<file path="config.mk">
export PLATFORM = asap7
export DESIGN_NAME = tt_sweep_ctrl
export DESIGN_NICKNAME = d
export VERILOG_FILES = /design/src/rtl/tt_sweep_pkg.sv /design/src/rtl/settle_timer.sv /design/src/rtl/tt_sweep_ctrl.sv
export SDC_FILE = /design/constraint.sdc
export NUM_CORES = 1
export LEC_CHECK = 0
export BUFFER_PORTS_ARGS = -buffer_cell BUFx4_ASAP7_75t_R
export CORE_AREA = 1 1 9.8 10
export CORNER = BC
export CTS_CLUSTER_DIAMETER = 40
export DETAILED_ROUTE_END_ITERATION = 12
export DIE_AREA = 0 0 10.8 11
export GPL_TIMING_DRIVEN = 1
export PLACE_DENSITY = 0.64
export SYNTH_ARGS = -nofsm -noshare
export SYNTH_HDL_FRONTEND = slang
export SYNTH_SLANG_ARGS = --single-unit
</file>
<file path="constraint.sdc">
# times in ps, capacitances in fF
create_clock -name clk -period 221 [get_ports clk]
set_input_delay 11.05 -clock clk [delete_from_list [all_inputs] [get_ports clk]]
set_output_delay 11.05 -clock clk [all_outputs]
set_load 1 [all_outputs]
</file>
<file path="src/rtl/tt_sweep_pkg.sv">
// tt_sweep_pkg: shared states, sizes and row-to-bit mapping for the truth-table sweeper
package tt_sweep_pkg;
    typedef enum logic [1:0] {IDLE, RUN, DONE} tt_state_e;
    localparam int TT_ROWS = 8;
    localparam int TT_IN_W = 3;
    function automatic logic [TT_IN_W-1:0] tt_bit(input logic [TT_IN_W-1:0] row);
        return TT_IN_W'(TT_ROWS - 1) - row;
    endfunction
endpackage

</file>
<file path="src/rtl/settle_timer.sv">
// settle_timer: loadable down-counter that pulses expire once per SETTLE_CYCLES+1 enabled cycles
module settle_timer #(
    parameter int SETTLE_CYCLES = 4
) (
    input  logic clk,
    input  logic rst,
    input  logic load,
    input  logic en,
    output logic expire
);
    localparam int W = SETTLE_CYCLES > 0 ? $clog2(SETTLE_CYCLES + 1) : 1;
    localparam logic [W-1:0] RELOAD = W'(SETTLE_CYCLES);
    logic [W-1:0] cnt_q, cnt_d;
    always_comb begin
        expire = en && cnt_q == '0;
        cnt_d  = (load || expire) ? RELOAD : en ? cnt_q - W'(1) : cnt_q;
    end
    always_ff @(posedge clk) begin
        if (rst) cnt_q <= '0;
        else     cnt_q <= cnt_d;
    end
endmodule

</file>
<file path="src/rtl/tt_sweep_ctrl.sv">
// tt_sweep_ctrl: drives all 8 input rows of a 3-input circuit, samples it and scores against a truth table
module tt_sweep_ctrl
    import tt_sweep_pkg::*;
#(
    parameter int SETTLE_CYCLES = 4
) (
    input  logic               clk,
    input  logic               rst,
    input  logic               start,
    input  logic               abort,
    input  logic [7:0]         expected,
    input  logic               dut_out,
    output logic [TT_IN_W-1:0] dut_in,
    output logic               busy,
    output logic               done,
    output logic [7:0]         captured,
    output logic [7:0]         mismatch,
    output logic               pass
);
    tt_state_e state_q, state_d;
    logic [TT_IN_W-1:0] row_q, row_d;
    logic [7:0] exp_q, exp_d, cap_q, cap_d, mis_q, mis_d;
    logic pass_q, pass_d, go, run_en, expire;
    assign go     = state_q == IDLE && start && !abort;
    assign run_en = state_q == RUN && !abort;
    settle_timer #(.SETTLE_CYCLES(SETTLE_CYCLES)) u_timer (
        .clk    (clk),
        .rst    (rst),
        .load   (go),
        .en     (run_en),
        .expire (expire)
    );
    always_ff @(posedge clk) begin
        if (rst) begin
            state_q <= IDLE;
            row_q   <= '0;
            exp_q   <= '0;
            cap_q   <= '0;
            mis_q   <= '0;
            pass_q  <= 1'b0;
        end else begin
            state_q <= state_d;
            row_q   <= row_d;
            exp_q   <= exp_d;
            cap_q   <= cap_d;
            mis_q   <= mis_d;
            pass_q  <= pass_d;
        end
    end
    always_comb begin
        state_d = state_q;
        case (state_q)
            IDLE:    if (go) state_d = RUN;
            RUN:     if (abort) state_d = IDLE;
                     else if (expire && row_q == TT_IN_W'(TT_ROWS - 1)) state_d = DONE;
            default: state_d = IDLE;
        endcase
    end
    always_comb begin
        exp_d = go ? expected : exp_q;
        cap_d = go ? '0 : cap_q;
        mis_d = go ? '0 : mis_q;
        if (expire) begin
            cap_d[tt_bit(row_q)] = dut_out;
            mis_d[tt_bit(row_q)] = dut_out ^ exp_q[tt_bit(row_q)];
        end
        pass_d = (state_q == RUN && state_d == DONE) ? mis_d == '0 : go ? 1'b0 : pass_q;
        // row doubles as the driven input, so it parks at 0 whenever the sweep is not running
        row_d  = (state_q == RUN && state_d == RUN) ? row_q + TT_IN_W'(expire) : '0;
    end
    always_comb begin
        busy     = state_q == RUN;
        done     = state_q == DONE;
        dut_in   = row_q;
        captured = cap_q;
        mismatch = mis_q;
        pass     = pass_q;
    end
endmodule

</file>
# Yosys cells after proc, flatten, opt, wreduce, memory -nomap -nowiden
# Index checks and enable logic that the tools add are counted.
[word_totals] ff_bits=33 in_bits=13 out_inout_bits=22 elab_cells=55
[classes] n_addsub=3 order_cmp=2 n_eq_ne=5 n_mux=18 bitwise_logic=2 n_reduce_logical=17
[ops] op="$mux 8" count=4
[ops] op="$bwmux 8" count=2
[ops] op="$logic_and 1x1->1" count=8
[ops] op="$logic_not 8->1" count=1
[ops] op="$mux 2" count=3
[ops] op="$mux 3" count=2
[ops] op="$eq 2x1->1 const B" count=2
[ops] op="$eq 2x2->1 const B" count=2
[ops] op="$lt 3x4->1 const B" count=1
[ops] op="$mux 1" count=4
[ops] op="$pmux 2 s2" count=1
[ops] op="$reduce_bool 2->1" count=2
[ops] op="$reduce_or 2->1" count=2
[ops] op="$add 3x1->3" count=1
[ops] op="$bmux 1 s3" count=1
[ops] op="$demux 1 s3" count=1
[ops] op="$eq 3x3->1 const B" count=1
[ops] op="$ge 3x1->1 const B" count=1
[ops] op="$logic_not 3->1" count=1
[ops] op="$sub 3x1->3 const B" count=1
[ops] op="$sub 3x3->3 const A" count=1
[ops] op="$logic_not 2->1" count=1
[ops] op="$logic_not 1->1" count=1
[ops] op="$logic_or 1x1->1" count=1
[ops] op="other kinds (2)" count=2

# Depth between registers and ports, before layout
# Gate-level depths: netlist (run 1).
[logic_depth] depth_word=11 depth_mapped=8 mapped_depth_nobuf=6

# By module
# A second synthesis (run 1) with hierarchy kept.
[unflattened] cells_unflattened=194 area_unflattened_um2=24.319
[by_module_without_submodules] mod="tt_sweep_ctrl" n_inst=1 cells_per_inst=177 area_each_um2=22.176 seq_area_each_um2=8.748
[by_module_without_submodules] mod="settle_timer" n_inst=1 cells_per_inst=17 area_each_um2=2.143 seq_area_each_um2=0.875

# Worst setup path after synthesis (run 1)
# No wires, ideal clock.
[synth_path] kind="reg2reg" from="register row_q[1] (netlist: dut_in[1])" to="register pass_q (netlist: pass)" setup_time_ps=15.0 arrival_time_ps=194.3 t_required_ps=206.0 path_slack_ps=11.7 path_stages_with_launch=8 path_buffers=1 synth_period_minus_slack_ps=209.3 path_cell_list="DFFHQNx1 AND4x1 AND4x1 BUFx6f AO211x2 AND4x1 AND4x1 AO21x2"
[synth_between] elab_chain_cells=9 elab_cells_between_ends=21 cone_classes="add/sub (1); order compare (2); eq/ne (2); mux (10); bitwise (1); reduce/logical (5)"
[synth_rtl] item="start, declared" line="tt_sweep_ctrl.sv:21" rtl="logic [TT_IN_W-1:0] row_q, row_d;"
[synth_rtl] item="start signal, assigned" line="tt_sweep_ctrl.sv:43" rtl="row_q <= row_d;"
[synth_rtl] item="$sub 3x3->3" line="tt_sweep_pkg.sv:7" rtl="return TT_IN_W'(TT_ROWS - 1) - row;"
[synth_rtl] item="$lt 3x4->1 (not written as such) or $ge 3x1->1 (tied branches)" line="tt_sweep_ctrl.sv:65" rtl="mis_d[tt_bit(row_q)] = dut_out ^ exp_q[tt_bit(row_q)];"
[synth_rtl] item="$logic_and 1x1->1 (not written as such)" line="tt_sweep_ctrl.sv:65"
[synth_rtl] item="$mux 1 (not written as such)" line="tt_sweep_ctrl.sv:65"
[synth_rtl] item="$demux 1 s3" line="tt_sweep_ctrl.sv:65"
[synth_rtl] item="$bwmux 8" line="tt_sweep_ctrl.sv:65"
[synth_rtl] item="$mux 8" line="tt_sweep_ctrl.sv:63" rtl="if (expire) begin"
[synth_rtl] item="$logic_not 8->1" line="tt_sweep_ctrl.sv:67" rtl="pass_d = (state_q == RUN && state_d == DONE) ? mis_d == '0 : go ? 1'b0 : pass_q;"
[synth_rtl] item="$mux 1" line="tt_sweep_ctrl.sv:67"
[synth_rtl] item="end signal, assigned" line="tt_sweep_ctrl.sv:47" rtl="pass_q <= pass_d;"
[synth_rtl] item="end, declared" line="tt_sweep_ctrl.sv:23" rtl="logic pass_q, pass_d, go, run_en, expire;"
# Parallel ways exist; a longest one is shown, timed or not. The select of a mux whose other input is x is not followed.
# A chain may end at the register's enable or synchronous reset.

# Worst setup path after layout (run 1)
[layout_path] from="register u_timer.cnt_q[2]" to="register pass_q (netlist: pass)"
[layout_between] elab_chain_cells=9 elab_cells_between_ends=12 cone_classes="eq/ne (1); mux (5); reduce/logical (6)"
[layout_rtl] item="start, declared" line="settle_timer.sv:13" rtl="logic [W-1:0] cnt_q, cnt_d;"
[layout_rtl] item="start signal, assigned" line="settle_timer.sv:20" rtl="else cnt_q <= cnt_d;"
[layout_rtl] item="$logic_not 3->1 (*)" line="settle_timer.sv:15" rtl="expire = en && cnt_q == '0;"
[layout_rtl] item="$logic_and 1x1->1 (*)" line="settle_timer.sv:15"
[layout_rtl] item="$logic_and 1x1->1" line="tt_sweep_ctrl.sv:55" rtl="else if (expire && row_q == TT_IN_W'(TT_ROWS - 1)) state_d = DONE;"
[layout_rtl] item="$mux 2" line="tt_sweep_ctrl.sv:55"
[layout_rtl] item="$mux 2" line="tt_sweep_ctrl.sv:54" rtl="RUN: if (abort) state_d = IDLE;"
[layout_rtl] item="$pmux 2 s2" line="tt_sweep_ctrl.sv:52" rtl="case (state_q)"
[layout_rtl] item="$eq 2x2->1" line="tt_sweep_ctrl.sv:67"
[layout_rtl] item="$logic_and 1x1->1" line="tt_sweep_ctrl.sv:67"
[layout_rtl] item="$mux 1 or $reduce_bool 2->1 (tied branches)"
# Every way passes the cells marked *; elsewhere a longest branch is shown, timed or not.

==> flow_summary_export.csv, run 1 <==
group,metric,value,unit
outcome,status,"finished, final reports clean",
placement,numPortBuffers,34,
global_routing,grt_max_degree,18,
pwr,internal_power,0.324,mW
drt,vias,2001,
global_routing,grt_first_pass_wirelength,876,µm
pwr,p_seq_frac,0.540,
critical_path,cp.arrival,242,ps
clocking,htree_num_levels,2,
critical_path,max_stage_delay,42,ps
pwr,max-vdd-ir-drop,3.00,mV
clocking,cts_root_buf,"BUFx2",
clocking,cts_tree,"built",
placement,gp_congestion,0.534,
critical_path,r2r_setup_slack,9,ps
logic_synthesis,synth_nets,226,
timing,setup_viol,0,
pwr,p_per_area,13200,nW/µm²
cells_and_area,nets,277,
logic_synthesis,netlist-cell-type-count,33,
logic_synthesis,synth_compound_area_frac,0.223,
drt,wire_per_inst,1.62,µm
timing,hold_viol_final,0,
clocking,clkTransAtPathRegs,24,ps
logic_synthesis,synth_simple_gate_area_frac,0.278,
logic_synthesis,yosysWarnings,1,
critical_path,worst_setup_path_end_kind,"flip-flop",
timing,fin_skew,3.25,ps
floorplanning,die_y,11,µm
run,cap_viol_max_count,0,
clocking,cts_buffer_depth,2,
pwr,p_leak,22.3,nW
cells_and_area,drive_above_1_share,0.428,
clocking,cts_buffers,5,
logic_synthesis,synth_seq_area_share,0.365,
logic_synthesis,yosysTopAreaCellShare,0.365,
drt,routed_via_density,6.06,
logic_synthesis,synthTopCellsByArea,"DFFHQNx1 (36%), OA211x2 (6.6%), NAND2x1 (6.3%)",
critical_path,critPathLaunchType,"flip-flop",
logic_synthesis,netlist_area,26.4,µm²
floorplanning,rows,33,
placement,dpl-instance-area,31.6,µm²
timing,finalSetupTns,0,ps
timing,worst_pin_slew,49.9,ps
global_routing,grt.total_usage,0.0584,
logic_synthesis,yosysTopAreaCell,"DFFHQNx1",
timing,rsz0062_at_grt,"no",
timing,max_freq,4720,MHz
drt,final_antenna_net_count,0,
critical_path,worstSetupPathType,"flip-flop to flip-flop",
logic_synthesis,ys_async_sr_fraction,0,
hold_path,hold_depth,3,
critical_path,crit_required,251,ps
floorplanning,design.core.area,77.9,µm²
critical_path,cp_slowest_cell,"DFFHQNx1",
drt,dr.first_iter.drc_count,52,
timing,drv_slew,0,
drt,drc,0,
floorplanning,die_width,10.8,µm
floorplanning,io_pins,35,
critical_path,rr_startpoint,"u_timer.cnt_q[2]",
cells_and_area,post-route-util,0.421,
timing,min_period,212,ps
cells_and_area,antenna_cells,0,
pwr,sw_frac_of_total,0.252,
timing,hold_ws,3.66,ps
drt,routed_wl,536,µm
hold_path,hold_end,"captured[3]",
timing,fin_crit_sh,0.959,
logic_synthesis,synth_flop_cell,"DFFHQNx1",
logic_synthesis,synthCells,213,
clocking,clock_latency,38,ps
cells_and_area,area_growth,24.3,%
logic_synthesis,ys_ff_latch,33,
critical_path,crit_path_frequent_cell,"AND4x1",
logic_synthesis,synth_comb_area_leader,"simple AND/OR/NAND/NOR gates",
pwr,p_comb_frac,0.134,
critical_path,r2r-end,"pass",
critical_path,rr_worst_depth,6,
pwr,power_switching,0.109,mW
placement,dp_hpwl,408,µm
clocking,postCtsSetupBuffers,0,
hold_path,min_from,"rst",
critical_path,cp_max_fo,7,
logic_synthesis,post_synth_xor_area_fraction,0.0122,
global_routing,grt_pass1_vias,1895,
cells_and_area,final_cell_mix,"BUFx4 (34), INVx1 (33), DFFHQNx1 (32), NAND2x1 (19), BUFx3 (17)",
floorplanning,dieArea,119,µm²
floorplanning,start_util,0.339,
drt,drt-pass1-iter-count,3,
critical_path,crit_chain,"AND4x1, AND4x1, AO211x2, AND4x1, AND4x1, AO21x2",
timing,slew_headroom,0.844,
clocking,clock_sinks,33,
hold_path,min_path_type,"input port to flip-flop",
logic_synthesis,syn_area_per_cell,0.124,µm²
pwr,share_clk_of_total_power,0.326,
cells_and_area,final_design_area_no_fill,32.8,µm²
logic_synthesis,synth_fa_ha_area_frac,0,
cells_and_area,final_common_cell,"BUFx4",
global_routing,grt_overflow,0,
[final cells by class]
class,instances,area [µm²]
fillers,397,45.1
multi-input cells,131,13.5
flip-flops and latches,33,9.64
repair buffers,58,5.47
well taps,66,1.92
inverters,35,1.56
clock buffers,6,0.598
clock inverters,1,0.0729
[per-layer routing]
metal | routed length (µm) | global-route usage | vias to the layer above
M3 | 232 | 0.103 | 100
M1 | - | - | 814
M7 | 0 | 0 | -
M6 | 0 | 0 | 0
M2 | 242 | 0.143 | 1063
M4 | 41 | 0.0200 | 24
M5 | 18 | 0.0213 | 0
[registers in the layout, indices dropped and copies added (netlist names)]
name,cells
mismatch,8
captured,8
exp_q,8
u_timer.cnt_q,3
state_q,2
dut_in,3
pass,1
[how the worst max path moves through the flow]
stage	start	endpoint
6_report	u_timer.cnt_q[2]	pass
5_1_grt	u_timer.cnt_q[0]	pass
4_1_cts	dut_in[0]	mismatch[1]
3_5_place_dp	dut_in[0]	pass
3_3_place_gp	u_timer.cnt_q[2]	pass
2_1_floorplan	dut_in[1]	pass
[cells by family (layout without fill, tap and decap cells)]
logic type	after synthesis	after routing
DFF	33	33
buffers and inverters	49	100
AOI/OAI and AO/OA	51	51
and+or+nand+nor	78	78
xor gates and xnor gates	2	2
[Yosys cell counts (6+ instances only)]
master	number
AND2x2	10
AND3x1	11
AND4x1	7
AO21x1	13
AOI21x1	12
BUFx2	6
DFFHQNx1	33
INVx1	33
NAND2x1	19
OA211x2	15
OR3x1	14
[metrics by stage]
step / setup WS, ps / std cells / power (mW)
global route: 4.82 / 330 / 0.443
global placement: 12.2 / 316 / 0.299
finish: 9.14 / 330 / 0.433
detailed placement: 9.54 / 316 / 0.299
CTS: 8.07 / 330 / 0.435
floorplan: 11.7 / 213 / 0.286
[power groups by stage]
stage               clock network (mW)  logic (mW)  registers (mW)
detailed placement                   0      0.0557           0.243
floorplan                            0      0.0427           0.244
finish                           0.141      0.0580           0.234
global placement                     0      0.0556           0.243
global route                     0.148      0.0609           0.234
CTS                              0.143      0.0583           0.234
[timing repair]
item                                   4_1_cts  5_1_grt
gates resized for setup                      0        1
endpoints found under the hold margin       18        0
setup endpoints to repair                    0        1
hold buffers                                 7        0
[critical path: cells and delay by family, from the launching register on]
kind / cells / cell delay, ps
DFF: 1 / 42
AOI/OAI and AO/OA: 2 / 49
and+or+nand+nor: 4 / 111
Power figures use the tool's default switching activity.
==> run 2, diff against run 1 <==
==> constraint.sdc (replaced) <==
# times in ps, capacitances in fF
create_clock -name clk -period 273 [get_ports clk]
set_input_delay 13.65 -clock clk [delete_from_list [all_inputs] [get_ports clk]]
set_output_delay 13.65 -clock clk [all_outputs]
set_load 1 [all_outputs]
==> run 2 against run 1 <==
  * Combinational power fell by 26%
  * Clock power fell by 7%
  * Final area decreased by 2.8%
  * Die area stayed put
  * Setup slack better by 34 ps
  * Wire length is 0.19% lower
  * Utilization fell by 1.2 points
  * Count of clock-buffer cells in the layout rose by 2
  * Clock skew increased by 0.099 ps
  * Highest routed layer unchanged
==> flow_summary_export.csv, run 2 (same netlist as run 1, synthesis figures left out) <==
group,metric,value,unit
outcome,status,"finished, final reports clean",
floorplanning,rows,33,
timing,finalSetupTns,0,ps
placement,numPortBuffers,34,
drt,m4_wirelength,46,µm
drt,vias,1948,
hold_path,min_from,"rst",
timing,hold_viol_final,0,
cells_and_area,final_cell_mix,"BUFx4 (34), INVx1 (33), DFFHQNx1 (33), NAND2x1 (19), OA211x2 (15)",
clocking,clock_sinks,33,
cells_and_area,post-route-util,0.409,
pwr,power,0.364,mW
drt,drc,0,
clocking,cts_buffer_depth,2,
critical_path,cp_max_fo,9,
clocking,ctsHoldBuffers,7,
critical_path,crit_required,307,ps
timing,rsz0062_at_grt,"no",
timing,postLayoutSetupSlackWorst,43.6,ps
floorplanning,dieArea,119,µm²
critical_path,rr_startpoint,"dut_in[1]",
drt,routed_via_density,6.11,
floorplanning,io_pins,35,
placement,placedCellCount,304,
cells_and_area,drive_above_1_share,0.399,
pwr,max-vdd-ir-drop,2.48,mV
global_routing,grt_max_degree,19,
timing,setup_viol,0,
floorplanning,die_width,10.8,µm
timing,max_freq,4360,MHz
global_routing,grt_overflow,0,
timing,hold_ws,6.81,ps
pwr,p_leak,20.9,nW
cells_and_area,nFillCells,410,
cells_and_area,multiInputGateArea,13.5,µm²
critical_path,rr_worst_depth,6,
floorplanning,start_util,0.339,
clocking,clkTransAtPathRegs,25,ps
timing,fin_crit_sh,0.840,
clocking,cts_root_buf,"BUFx2",
cells_and_area,nets,265,
timing,min_period,229,ps
run,cap_viol_max_count,0,
drt,drt-pass1-iter-count,4,
clocking,clock_latency,38,ps
critical_path,r2r-end,"pass",
clocking,cts_buffers,5,
critical_path,r2r_setup_slack,44,ps
drt,dr.first_iter.drc_count,61,
placement,dpl-instance-area,30.6,µm²
drt,routed_wl,535,µm
cells_and_area,antenna_cells,0,
clocking,postCtsSetupBuffers,0,
timing,worst_pin_slew,57.3,ps
floorplanning,design.core.area,77.9,µm²
cells_and_area,area_growth,20.9,%
timing,drv_slew,0,
placement,dp_hpwl,391,µm
hold_path,min_path_type,"input port to flip-flop",
hold_path,hold_depth,3,
clocking,cts_resized,0,
critical_path,worstSetupPathType,"flip-flop to flip-flop",
clocking,htree_num_levels,2,
critical_path,worst_setup_path_end_kind,"flip-flop",
drt,final_antenna_net_count,0,
cells_and_area,fin_cells,319,
placement,gp_congestion,0.535,
critical_path,setup.worst_path.start,"dut_in[1]",
clocking,cts_tree,"built",
global_routing,grt_pass1_vias,1865,
drt,wire_per_inst,1.68,µm
placement,post-place-ws,42.3,ps
timing,fin_skew,3.35,ps
global_routing,grt.total_usage,0.0588,
pwr,p_per_area,11400,nW/µm²
drt,wl_m2,220,µm
drt,wl_m3,251,µm
floorplanning,die_y,11,µm
timing,slew_headroom,0.821,
cells_and_area,final_common_cell,"BUFx4",
critical_path,critPathLaunchType,"flip-flop",
critical_path,cp.arrival,263,ps
cells_and_area,final_design_area_no_fill,31.9,µm²
global_routing,grt_first_pass_wirelength,884,µm
cells_and_area,regArea,9.62,µm²
hold_path,hold_end,"captured[3]",
==> run 2: cell count changes in the layout (fill, tap and decap cells not counted), sizes merged <==
cell  change
BUF      -10
INV       -1
==> run 2: final cells by class <==
cell class,count,area share
Inverter,35,0.0489
Sequential cell,33,0.302
Timing Repair Buffer,46,0.138
Multi-Input combinational cell,131,0.425
Tap cell,66,0.0603
Clock buffer,8,0.0261
==> run 2: layer usage <==
layer	global-route usage	share of wire	vias to the layer above
M4	0.0214	0.086	23
M5	0.0192	0.032	0
M6	0	0	0
M2	0.142	0.41	1033
M3	0.107	0.47	101
M7	0	0	-
M1	-	-	791
==> run 2: worst max-delay path by stage <==
stage                     endpoint  slack [ps]
after detailed placement      pass          42
after floorplan               pass          64
after global placement        pass          44
final                         pass          44
after global routing          pass          38
after CTS                     pass          45
==> run 2: report_power, final <==
part / internal (mW) / switching, mW / total, mW / leakage, nW
clock: 0.0668 / 0.0641 / 0.131 / 0.620
combinational: 0.0218 / 0.0213 / 0.0432 / 14.9
sequential: 0.187 / 0.00365 / 0.190 / 5.42
total: 0.275 / 0.0891 / 0.364 / 20.9
==> run 2: worst max-delay path, stage by stage, from the launching register on <==
cell	delay (ps)
DFFHQNx1	55
AND4x1	28
AND4x1	45
AO211x2	35
AND4x1	22
AND4x1	23
AO21x2	16
==> run 3, diff against run 2 <==
==> constraint.sdc (replaced) <==
# times in ps, capacitances in fF
create_clock -name clk -period 230 [get_ports clk]
set_input_delay 11.5 -clock clk [delete_from_list [all_inputs] [get_ports clk]]
set_output_delay 11.5 -clock clk [all_outputs]
set_load 1 [all_outputs]
==> run 3 against run 2 <==
  * Final cell count is 2.8% higher
  * Combinational power is 31% higher
  * Clock skew is 0.57 ps higher
  * Non-clock buffer count is 9 higher
  * Largest cell class unchanged
  * Largest power group unchanged
==> flow_summary_export.csv, run 3 (same netlist as run 1, synthesis figures left out) <==
group,metric,value,unit
critical_path,crit_path_frequent_cell,"AO21x1",
critical_path,cp.arrival,245,ps
cells_and_area,nets,274,
placement,post-place-ws,14.1,ps
drt,vias,2022,
cells_and_area,nFillCells,408,
cells_and_area,regArea,9.62,µm²
cells_and_area,fin_cells,328,
floorplanning,io_pins,35,
timing,drv_slew,0,
critical_path,worst_setup_path_end_kind,"flip-flop",
cells_and_area,post-route-util,0.421,
placement,numPortBuffers,34,
cells_and_area,multiInputGateArea,13.5,µm²
critical_path,critical_path_depth,6,
placement,dp_hpwl,403,µm
critical_path,crit_chain,"NAND2x1, OA211x2, OR3x4, AO21x1, AO21x1, AOI21x1",
floorplanning,design.core.area,77.9,µm²
pwr,max-vdd-ir-drop,2.95,mV
timing,worst_pin_slew,66.3,ps
floorplanning,die_width,10.8,µm
drt,drc,0,
global_routing,grt_max_degree,18,
floorplanning,dieArea,119,µm²
cells_and_area,final_common_cell,"BUFx4",
critical_path,rr_worst_depth,6,
timing,min_period,219,ps
floorplanning,die_y,11,µm
clocking,clkTransAtPathRegs,26,ps
outcome,status,"finished, final reports clean",
run,cap_viol_max_count,0,
hold_path,min_path_type,"input port to flip-flop",
placement,gp_congestion,0.533,
floorplanning,start_util,0.339,
global_routing,grt_pass1_vias,1961,
global_routing,grt_overflow,0,
critical_path,critPathLaunchType,"flip-flop",
timing,rsz0062_at_grt,"no",
clocking,postCtsSetupBuffers,0,
critical_path,crit_buf_inv,0,
cells_and_area,antenna_cells,0,
timing,fin_skew,3.92,ps
pwr,p_per_area,13700,nW/µm²
timing,postLayoutSetupSlackWorst,11.2,ps
cells_and_area,drive_above_1_share,0.420,
clocking,cts_buffer_depth,2,
timing,max_freq,4570,MHz
drt,final_antenna_net_count,0,
clocking,htree_num_levels,2,
critical_path,max_stage_delay,66,ps
critical_path,worstSetupPathType,"flip-flop to flip-flop",
clocking,cts_root_buf,"BUFx2",
drt,routed_wl,543,µm
critical_path,cp_max_fo,10,
placement,placedCellCount,314,
hold_path,hold_depth,3,
global_routing,grt_first_pass_wirelength,902,µm
cells_and_area,area_growth,24.2,%
timing,slew_headroom,0.793,
clocking,cts_tree,"built",
drt,routed_via_density,6.16,
drt,dr.first_iter.drc_count,12,
drt,wire_per_inst,1.66,µm
critical_path,cp_slowest_cell,"DFFHQNx1",
critical_path,crit_required,257,ps
clocking,cts_resized,0,
clocking,cts_buffers,5,
timing,hold_viol_final,0,
clocking,clock_latency,39,ps
timing,setup_viol,0,
timing,finalSetupTns,0,ps
clocking,clock_sinks,33,
critical_path,critical_path.top_delay_family,"compound AO/OA/AOI/OAI gates",
global_routing,grt.total_usage,0.0600,
floorplanning,rows,33,
cells_and_area,final_cell_mix,"BUFx4 (34), INVx1 (33), DFFHQNx1 (33), NAND2x1 (19)",
timing,fin_crit_sh,0.951,
pwr,p_leak,22.1,nW
drt,drt-pass1-iter-count,4,
## run 3: timing repair
| action | in CTS | in global routing |
|---|---|---|
| hold buffers | 6 | 0 |
| setup endpoints to repair | 0 | 0 |
| endpoints found under the hold margin | 18 | 0 |
## run 3: power by group
group          leakage [nW]  internal, mW  switching (mW)
clock network         0.718        0.0932          0.0757
registers              5.42         0.221         0.00315
logic                  16.0        0.0290          0.0273
## run 3: worst register-to-register path, stage by stage (launching register included)
cell and delay, ps:
DFFHQNx1 66, NAND2x1 10, OA211x2 28, OR3x4 35
AO21x1 34, AO21x1 25, AOI21x1 10
## run 3: path summary, 6_finish.rpt
check / startpoint / slack [ps] / to
setup / recovery: dut_in[0] / 11 / mismatch[2]
hold / removal: rst / 4 / captured[5]
hold reg to reg: captured[3] / 46 / captured[3]
setup reg to reg: dut_in[0] / 11 / mismatch[2]
## run 3: cell type report
type / instances / area share
clock buffer: 8 / 0.0276
sequential: 33 / 0.294
timing repair buffer: 55 / 0.159
inverter: 35 / 0.0476
multi-input combinational: 131 / 0.413
tap: 66 / 0.0587
## run 3: stage by stage
step / hold slack [ps] / power (mW) / area, µm²
finish: 4.11 / 0.450 / 32.8
global route: 4.18 / 0.459 / 32.8
floorplan: 22.6 / 0.275 / 26.4
CTS: 3.72 / 0.451 / 32.8
detailed placement: 36.5 / 0.287 / 31.4
global placement: 37.1 / 0.287 / 31.4
## run 3: metal layers
metal	track usage	vias to the layer above	routed length [µm]
M1	-	809	-
M2	0.144	1071	235
M3	0.108	119	241
M4	0.0231	23	49
M5	0.0206	0	18
M6	0	0	0
M7	0	-	0
